==> src/rtl/uart_pkg.sv <==
// Shared definitions for the UART receive path: FSM state encoding,
// default clocking constants and the oversample divisor calculation.
package uart_pkg;

   typedef enum logic [1:0] {
      IDLE  = 2'd0,
      START = 2'd1,
      DATA  = 2'd2,
      STOP  = 2'd3
   } rx_state_t;

   localparam int unsigned DEF_FREQ      = 100_000_000;
   localparam int unsigned DEF_BAUD_RATE = 19_200;

   // Clocks per oversample tick (16x baud), truncating division.
   function automatic int unsigned calc_div(input int unsigned freq, input int unsigned baud);
      return freq / (baud * 16);
   endfunction

endpackage

==> src/rtl/br_generator.sv <==
// Oversample tick generator: free-running 0..DIV-1 counter, o_tick high
// for the single cycle the counter sits at DIV-1.
module br_generator
   import uart_pkg::*;
#(
   parameter int unsigned FREQ      = DEF_FREQ,
   parameter int unsigned BAUD_RATE = DEF_BAUD_RATE,
   parameter int unsigned N         = 10
) (
   input  logic clk,
   input  logic reset,
   output logic o_tick
);

   localparam int unsigned DIV  = calc_div(FREQ, BAUD_RATE);
   localparam logic [N-1:0] LAST = N'(DIV - 1);

   logic [N-1:0] cnt;

   always_ff @(posedge clk) begin
      if (reset)
         cnt <= '0;
      else if (cnt == LAST)
         cnt <= '0;
      else
         cnt <= cnt + N'(1);
   end

   assign o_tick = (cnt == LAST);

endmodule

==> src/rtl/uart_receiver.sv <==
// 8N1 UART receiver: 2-flop input synchronizer plus a 16x oversampling
// FSM that samples mid-bit and delivers a byte with a one-cycle done strobe.
//
// state | meaning
// IDLE  | line idle, waiting for a low level on synchronized rx
// START | counting to mid start bit, rejecting glitches
// DATA  | sampling DATA_WIDTH data bits at mid-bit, LSB first
// STOP  | waiting to mid stop bit, then deliver byte and framing status
module uart_receiver
   import uart_pkg::*;
#(
   parameter int unsigned FREQ       = DEF_FREQ,
   parameter int unsigned BAUD_RATE  = DEF_BAUD_RATE,
   parameter int unsigned N          = 10,
   parameter int unsigned DATA_WIDTH = 8,
   parameter int unsigned STOP_TICKS = 16
) (
   input  logic                  clk,
   input  logic                  reset,
   input  logic                  i_rx,
   output logic                  o_tick,
   output logic                  o_rx_done,
   output logic [DATA_WIDTH-1:0] o_data_byte,
   output logic                  o_frame_err
);

   localparam logic [2:0] LAST_BIT  = 3'(DATA_WIDTH - 1);
   localparam logic [3:0] STOP_LAST = 4'(STOP_TICKS - 1);

   logic rx_meta, rx_sync;

   rx_state_t state, state_nxt;
   logic [3:0]            s, s_nxt;
   logic [2:0]            n, n_nxt;
   logic [DATA_WIDTH-1:0] b, b_nxt, data_nxt;
   logic                  done_nxt, err_nxt;

   br_generator #(
      .FREQ      (FREQ),
      .BAUD_RATE (BAUD_RATE),
      .N         (N)
   ) u_br_generator (
      .clk    (clk),
      .reset  (reset),
      .o_tick (o_tick)
   );

   always_ff @(posedge clk) begin
      if (reset) begin
         rx_meta <= 1'b1;
         rx_sync <= 1'b1;
      end else begin
         rx_meta <= i_rx;
         rx_sync <= rx_meta;
      end
   end

   always_ff @(posedge clk) begin
      if (reset) begin
         state       <= IDLE;
         s           <= '0;
         n           <= '0;
         b           <= '0;
         o_data_byte <= '0;
         o_rx_done   <= 1'b0;
         o_frame_err <= 1'b0;
      end else begin
         state       <= state_nxt;
         s           <= s_nxt;
         n           <= n_nxt;
         b           <= b_nxt;
         o_data_byte <= data_nxt;
         o_rx_done   <= done_nxt;
         o_frame_err <= err_nxt;
      end
   end

   always_comb begin
      state_nxt = state;
      s_nxt     = s;
      n_nxt     = n;
      b_nxt     = b;
      data_nxt  = o_data_byte;
      done_nxt  = 1'b0;
      err_nxt   = 1'b0;
      unique case (state)
         IDLE: begin
            // Start detection runs every clock so back-to-back frames re-arm at once.
            if (!rx_sync) begin
               state_nxt = START;
               s_nxt     = '0;
            end
         end
         START: begin
            if (o_tick) begin
               if (s == 4'd7) begin
                  if (!rx_sync) begin
                     state_nxt = DATA;
                     s_nxt     = '0;
                     n_nxt     = '0;
                  end else begin
                     state_nxt = IDLE;
                  end
               end else begin
                  s_nxt = s + 4'd1;
               end
            end
         end
         DATA: begin
            if (o_tick) begin
               if (s == 4'd15) begin
                  s_nxt = '0;
                  b_nxt = {rx_sync, b[DATA_WIDTH-1:1]};
                  if (n == LAST_BIT)
                     state_nxt = STOP;
                  else
                     n_nxt = n + 3'd1;
               end else begin
                  s_nxt = s + 4'd1;
               end
            end
         end
         STOP: begin
            if (o_tick) begin
               if (s == STOP_LAST) begin
                  // Byte is delivered even when the stop bit is bad.
                  data_nxt  = b;
                  done_nxt  = 1'b1;
                  err_nxt   = ~rx_sync;
                  state_nxt = IDLE;
               end else begin
                  s_nxt = s + 4'd1;
               end
            end
         end
         default: state_nxt = IDLE;
      endcase
   end

endmodule

==> config.mk <==
export PLATFORM = asap7
export DESIGN_NAME = uart_receiver
export DESIGN_NICKNAME = d
export VERILOG_FILES = /design/src/rtl/uart_pkg.sv /design/src/rtl/br_generator.sv /design/src/rtl/uart_receiver.sv
export SDC_FILE = /design/constraint.sdc
export NUM_CORES = 1
export LEC_CHECK = 0
export ABC_CLOCK_PERIOD_IN_PS = 1243
export BUFFER_PORTS_ARGS = -buffer_cell BUFx4_ASAP7_75t_R
export CAP_MARGIN = 20
export CORE_MARGIN = 2.5
export CORE_UTILIZATION = 50
export CORNER = WC
export CTS_BUF_LIST = BUFx16f_ASAP7_75t_R
export DETAILED_ROUTE_END_ITERATION = 7
export PLACE_DENSITY = 0.7
export SKIP_CTS_REPAIR_TIMING = 1
export SYNTH_ARGS = -nofsm -noshare
export SYNTH_HDL_FRONTEND = slang
export SYNTH_SLANG_ARGS = --single-unit
==> constraint.sdc <==
# times in ps, capacitances in fF
create_clock -name clk -period 1243 [get_ports clk]
set_clock_uncertainty 20 [all_clocks]
set_input_delay 124.3 -clock clk [delete_from_list [all_inputs] [get_ports clk]]
set_output_delay 124.3 -clock clk [all_outputs]
set_load 0.5 [all_outputs]
==> metrics.md, run 1 <==
| Metric | Value |
|---|---|
| WL M4 | `26 µm` |
| M2 WL | `185 µm` |
| CTS Buffer Depth | `2` |
| Dpl cells | `264` |
| Worst-margin pin slew | `251.8 ps` |
| HPWL Detailed | `301.9 µm` |
| Crit. End Element | `output port` |
| Fill count | `290` |
| Bufs and invs on worst path | `1` |
| Finished Layout Cells | `271` |
| Via/cell ratio | `6.266` |
| Chip width | `12.71 µm` |
| Lkg Pwr | `423.9 nW` |
| WL M3 | `209 µm` |
| RSZ-0062 raised after global routing | `no` |
| Share of cells above drive strength 1 | `0.3134` |
| Yosys cell types | `30` |
| Via Count | `1,698` |
| Power Density | `2330 nW/µm²` |
| Ports | `14` |
| Syn avg cell area | `0.1319 µm²` |
| Wirelength per Cell | `1.590 µm` |
| Reg area | `11.37 µm²` |
| Hold Path Origin | `rx_meta$_SDFF_PP1_` |
| DRC | `0` |
| Critical-path top delay cell | `OR5x1` |
| Worst-path clk slew | `15 ps` |
| VDD IR max | `0.7387 mV` |
| Hold EP | `rx_sync$_SDFF_PP1_` |
| First-pass GRT wire length | `716 µm` |
| MaxCap Viol Count | `0` |
| Wirelength, routed | `431 µm` |
| Synthesized flop and latch total | `39` |
| Final hold vios | `0` |
| Nets@finish | `220` |
| Gr ovfl total | `0` |
| Post-synthesis sequential area ratio | `0.3831` |
| Multi-input gate area | `13.14 µm²` |
| Hold slack | `48.75 ps` |
| Worst path max stage delay | `101 ps` |
| Endpoints failing setup | `0` |
| Post-Syn Area | `29.69 µm²` |
| CP cell instances | `NAND2x1, OR5x1, NOR2x1, BUFx4` |
| Commonest non-fill, non-tap cell in the layout | `DFFHQNx1` |
| Hold crit path type | `flop to flop` |
| Final Power | `71.34 µW` |
| Synthesis Warnings | `1` |
| Gate power share | `0.084` |
| Switching Fraction | `0.2198` |
| Area after DPL | `28.85 µm²` |
| CP max FO | `7` |
| Critical setup path kind | `flop to output port` |
| IO Port Bufs | `13` |
| CP Data Required Time | `1099 ps` |
| Clock Power Share | `0.476` |
| DIE HEIGHT | `12.71 µm` |
| Row Count | `27` |
| Clk Latency, worst-skew pair | `56 ps` |
| P_int | `55.24 µW` |
| WP data arrival | `392 ps` |
| Terminus of the critical flop-to-flop path | `o_data_byte[5]$_SDFFE_PP0P_` |
| H-tree depth | `2` |
| Pin count of the biggest net entering global routing | `29` |
| Core region area | `55.51 µm²` |
| Remaining antenna violation count | `0` |
| N_diodes | `0` |
| Max Fclk | `1.865 GHz` |
| Initial drt markers | `87` |
| CTS Sinks | `39` |
| Normalized max-slew margin | `0.2132` |
| Total track usage | `0.03295` |
| Initial Utilization | `0.5348` |
| Vias in the first global route | `1,597` |
| Area growth syn-to-layout | `3.143%` |
| Final period util | `0.4314` |
| Mapped Nets | `228` |
| Die area | `161.4 µm²` |
| Min cycle time layout | `536.3 ps` |
| Crit path max-delay family | `simple AND/OR/NAND/NOR gates` |
| Setup TNS | `0 ps` |
| FF-to-FF Start | `s[0]$_SDFFE_PP0P_` |
| Root buf cell | `BUFx16f` |
| R2R Setup Slk | `733 ps` |
| Critical Path Start Type | `flop` |
| CTS Buf Count | `5` |
| Status | `complete, no violations` |
| Most frequent cells in the layout | `DFFHQNx1, INVx1, NAND2x1` |
| Psw | `15.68 µW` |
| WHS Path Cells | `1` |
| CTS tree | `built` |
| Design area | `30.62 µm²` |
| Reg2reg path depth | `5` |
| Final Max Slew Viols | `0` |
| Post-Syn Instances | `225` |
| GPL Wtd Cong | `0.5477` |
| Sequential Power Share | `0.439` |
| DRT Pass-1 Iters | `4` |
## cells by family after synthesis
kind of cell,Yosys count,synth area share
and+or+nand+nor,80,0.2534
buffers and inverters,61,0.1744
xor gates and xnor gates,4,0.02161
AOI/OAI and AO/OA,41,0.1675
DFF,39,0.3831
## synth_stat cells
library cell | n | area, µm²
OR4x2 | 1 | 0.1166
AO32x1 | 2 | 0.2333
AO211x2 | 1 | 0.2333
OAI21x1 | 5 | 0.5832
BUFx2 | 8 | 0.5832
OR4x1 | 6 | 0.6124
NOR2x2 | 1 | 0.1458
AND2x2 | 10 | 0.8748
AND5x1 | 1 | 0.1166
XNOR2x2 | 3 | 0.4811
XOR2x2 | 1 | 0.1604
BUFx12f | 2 | 0.5249
NOR3x1 | 2 | 0.3208
BUFx6f | 18 | 2.624
NOR2x1 | 2 | 0.1750
AO221x1 | 1 | 0.1458
OA21x2 | 7 | 0.7144
AOI21x1 | 2 | 0.2333
OR2x2 | 2 | 0.1750
OR2x4 | 1 | 0.1166
AND3x1 | 11 | 0.9623
INVx1 | 33 | 1.443
AO21x1 | 2 | 0.1750
NAND2x1 | 26 | 2.274
OA211x2 | 19 | 2.216
OR5x1 | 3 | 0.3499
OR3x1 | 10 | 0.8748
OA31x2 | 2 | 0.4374
DFFHQNx1 | 39 | 11.37
AND4x1 | 4 | 0.4082
## sequential cells by signal, indices dropped and copies added (netlist names)
register and count:
o_frame_err 1, rx_meta 1, b 8, o_data_byte 8, state 2, rx_sync 1, n 3, o_rx_done 1
s 4, u_br_generator.cnt 10
## per-stage QoR
stage | worst slack [ps] | utilization
final | 706.7 | 0.5516
after global routing | 690.8 | 0.5516
after CTS | 707.6 | 0.5516
after detailed placement | 733.5 | 0.5198
after global placement | 731.3 | 0.5198
after floorplan | 765.4 | -
## final cells by class
cell class              instances  share of cell area
well taps                      54             0.05143
inverters                      33             0.04714
multi-input cells             125              0.4290
clock buffers                   5             0.05238
clock inverters                 2            0.005238
repair buffers                 13             0.04333
flip-flops and latches         39              0.3714
## routing by layer
layer / vias up / part of all wire / GRT usage
M7: - / 0 / 0
M4: 15 / 0.060 / 0.01337
M1: 722 / - / -
M3: 56 / 0.48 / 0.06198
M5: 0 / 0.021 / 0.01016
M6: 0 / 0 / 0
M2: 905 / 0.43 / 0.07473
## worst max-delay path by stage
stage / start / endpoint / slack (ps) / cells after the start
floorplan: s[0]$_SDFFE_PP0P_ / o_data_byte[3]$_SDFFE_PP0P_ / 765 / 8
CTS: u_br_generator.cnt[5]$_SDFF_PP0_ / o_tick / 708 / 4
detailed placement: s[0]$_SDFFE_PP0P_ / o_data_byte[5]$_SDFFE_PP0P_ / 733 / 5
global placement: s[0]$_SDFFE_PP0P_ / o_data_byte[1]$_SDFFE_PP0P_ / 731 / 5
global route: u_br_generator.cnt[5]$_SDFF_PP0_ / o_tick / 691 / 4
finish: u_br_generator.cnt[5]$_SDFF_PP0_ / o_tick / 707 / 4
## worst reg2reg max path, stage by stage, from the launching register on
cell and delay, ps:
DFFHQNx1 101, OR4x1 98, OR3x1 59, OR3x1 123, NAND2x1 41, OA211x2 46
## power by group through the flow
stage,Sequential [mW],Combinational (mW),Clock [mW]
3_5_place_dp,0.0320,0.00600,0
4_1_cts,0.0314,0.00601,0.0343
2_1_floorplan,0.0314,0.00602,0
3_3_place_gp,0.0321,0.00597,0
5_1_grt,0.0314,0.00633,0.0354
6_report,0.0313,0.00602,0.0340
Note: power is estimated with default switching activity, not from simulation.
==> run 2: changes to the inputs <==
- ABC_AREA: not set -> 1
- ABC_CLOCK_PERIOD_IN_PS: 1243 -> 445
- PLACE_DENSITY: 0.7 -> 0.72
- clock period: 1243 -> 445 ps (I/O delays scaled with it)
==> run 2 against run 1 <==
Net effect:
- total power rose to 3.3 times the previous value
- first-iteration DRC count fell by 62%
- utilization up 3.5 points
- area after synthesis is 20% higher
- largest cell class unchanged
- clock power rose to 2.8 times the previous value
- non-clock buffer count grew 11
- worst setup slack got worse by 680 ps
==> metrics.md, run 2 <==
| Metric | Value |
|---|---|
| Status | `complete, no violations` |
| Normalized max-slew margin | `0.5332` |
| Nets@finish | `295` |
| Die area | `180.4 µm²` |
| Ports | `14` |
| First-pass GRT wire length | `952 µm` |
| Worst-margin pin slew | `149.4 ps` |
| IO Port Bufs | `13` |
| Placement Setup Slack | `28.69 ps` |
| Min cycle time layout | `419.0 ps` |
| Worst path max stage delay | `126 ps` |
| DRT Pass-1 Iters | `2` |
| CP max FO | `6` |
| Max Fclk | `2.387 GHz` |
| Final hold vios | `0` |
| Setup TNS | `0 ps` |
| Finished Layout Cells | `353` |
| Total track usage | `0.03930` |
| Wirelength per Cell | `1.496 µm` |
| Worst-path clk slew | `16 ps` |
| Pin count of the biggest net entering global routing | `29` |
| Lkg Pwr | `503.6 nW` |
| Chip width | `13.43 µm` |
| Share of cells above drive strength 1 | `0.2423` |
| CP cell instances | `INVx2, NOR2x2, INVx2, AOI21x1, NOR2x1, NAND2x1, OAI21x1, AOI21x1` |
| Synthesis Warnings | `1` |
| Regs by FF count | `u_br_generator.cnt: 10 flops, b: 8 flops, o_data_byte: 8 flops` |
| Endpoints failing setup | `0` |
| CP Data Required Time | `454 ps` |
| Power Density | `5842 nW/µm²` |
| Area growth syn-to-layout | `11.81%` |
| CTS Sinks | `39` |
| Yosys cell types | `30` |
| DIE HEIGHT | `13.43 µm` |
| Commonest cells post-synth | `DFFHQNx1, AOI21x1, INVx1` |
| Vias in the first global route | `2,108` |
| CTS tree | `built` |
| Remaining antenna violation count | `0` |
| RSZ-0062 raised after global routing | `no` |
| Clk Latency, worst-skew pair | `56 ps` |
| GPL Wtd Cong | `0.5034` |
| Initial drt markers | `33` |
| Gr ovfl total | `0` |
| Post-Syn Instances | `273` |
| MaxCap Viol Count | `0` |
| Top cells by area, synth | `DFFHQNx1, AOI21x1, NAND3x1` |
| Wirelength, routed | `528 µm` |
| Critical Path Start Type | `flop` |
| Most frequent cells in the layout | `DFFHQNx1, AOI21x1, INVx1` |
| N_diodes | `0` |
| Commonest non-fill, non-tap cell in the layout | `DFFHQNx1` |
| Post-synthesis sequential area ratio | `0.3199` |
| Core region area | `67.80 µm²` |
| Final Max Slew Viols | `0` |
| Most used DFF post-synth | `DFFHQNx1` |
| Post-synth ARST share | `0` |
| Dpl cells | `345` |
| Synth area leader | `DFFHQNx1` |
| Synthesized flop and latch total | `39` |
| PnR worst setup slack | `25.98 ps` |
| Via/cell ratio | `5.938` |
| Crit. End Element | `flop` |
| Post-Syn Area | `35.55 µm²` |
| Top reg by flops | `u_br_generator.cnt` |
| H-tree depth | `2` |
| Max reg flops | `10` |
| Hold crit path type | `input port to flop` |
| Syn avg cell area | `0.1302 µm²` |
| Critical-path top delay cell | `DFFHQNx1` |
| HPWL Detailed | `420.8 µm` |
| Initial Utilization | `0.5243` |
| Critical setup path kind | `flop to flop` |
| Root buf cell | `BUFx16f` |
| CTS Buffer Depth | `2` |
| Via Count | `2,096` |
| VDD IR max | `2.419 mV` |
| Mapped Nets | `276` |
| Row Count | `30` |
| CTS Buf Count | `5` |
| WP data arrival | `428 ps` |
| Top-area cell type share of the netlist area | `0.3199` |
| Final period util | `0.9416` |
| DRC | `0` |
| Count leader, synth | `DFFHQNx1` |
## run 2: layer usage
layer / GRT usage / vias up / wire [µm] / share of wire
M1: - / 910 / - / -
M2: 0.08897 / 1131 / 229 / 0.43
M3: 0.07709 / 44 / 259 / 0.49
M4: 0.01582 / 11 / 33 / 0.063
M5: 0.008061 / 0 / 6 / 0.011
M6: 0 / 0 / 0 / 0
M7: 0 / - / 0 / 0
## run 2: critical path: cells and delay by family (launching register included)
| family | cells | cell delay, ps |
|---|---|---|
| buffers and inverters | 2 | 75 |
| DFF | 1 | 126 |
| AOI/OAI and AO/OA | 3 | 70 |
| and+or+nand+nor | 3 | 99 |
## run 2: logic make-up (layout without fill, tap and decap cells)
logic type | after synthesis | count (layout) | synth area share
buffers and inverters | 59 | 79 | 0.1124
flip-flops | 39 | 39 | 0.3199
AO/OA/AOI/OAI | 73 | 73 | 0.2330
XOR/XNOR | 2 | 2 | 0.009024
AND/OR/NAND/NOR | 100 | 100 | 0.3257
## run 2: layout make-up
type	instances	area (µm²)
inverter	47	2.362
fill	358	28.05
multi-input combinational	175	20.18
tap	60	1.750
clock inverter	3	0.1895
sequential	39	11.37
clock buffer	5	1.604
timing repair buffer	24	2.289
## run 2: final timing paths
check / endpoint / from / slack (ps) / cells past startpoint
max: n[1]$_SDFFE_PP0P_ / state[0]$_SDFFE_PP0P_ / 26 / 8
min reg2reg: rx_sync$_SDFF_PP1_ / rx_meta$_SDFF_PP1_ / 49 / 1
max reg2reg: n[1]$_SDFFE_PP0P_ / state[0]$_SDFFE_PP0P_ / 26 / 8
min: rx_meta$_SDFF_PP1_ / i_rx / 18 / 2
## run 2: report_power, final
| group | internal, mW | switching, mW |
|---|---|---|
| combinational | 0.0140 | 0.0303 |
| clock | 0.0621 | 0.0332 |
| sequential | 0.0872 | 0.00487 |
## run 2: stage by stage
stage / utilization / cell area (µm²) / total power, mW / hold slack, ps
4_1_cts: 0.5862 / 39.75 / 0.2332 / 17.47
6_report: 0.5862 / 39.75 / 0.2322 / 17.98
5_1_grt: 0.5862 / 39.75 / 0.2389 / 17.05
2_1_floorplan: - / 35.55 / 0.1363 / 40.86
3_3_place_gp: 0.5598 / 37.95 / 0.1388 / 47.92
3_5_place_dp: 0.5598 / 37.95 / 0.1388 / 48.30
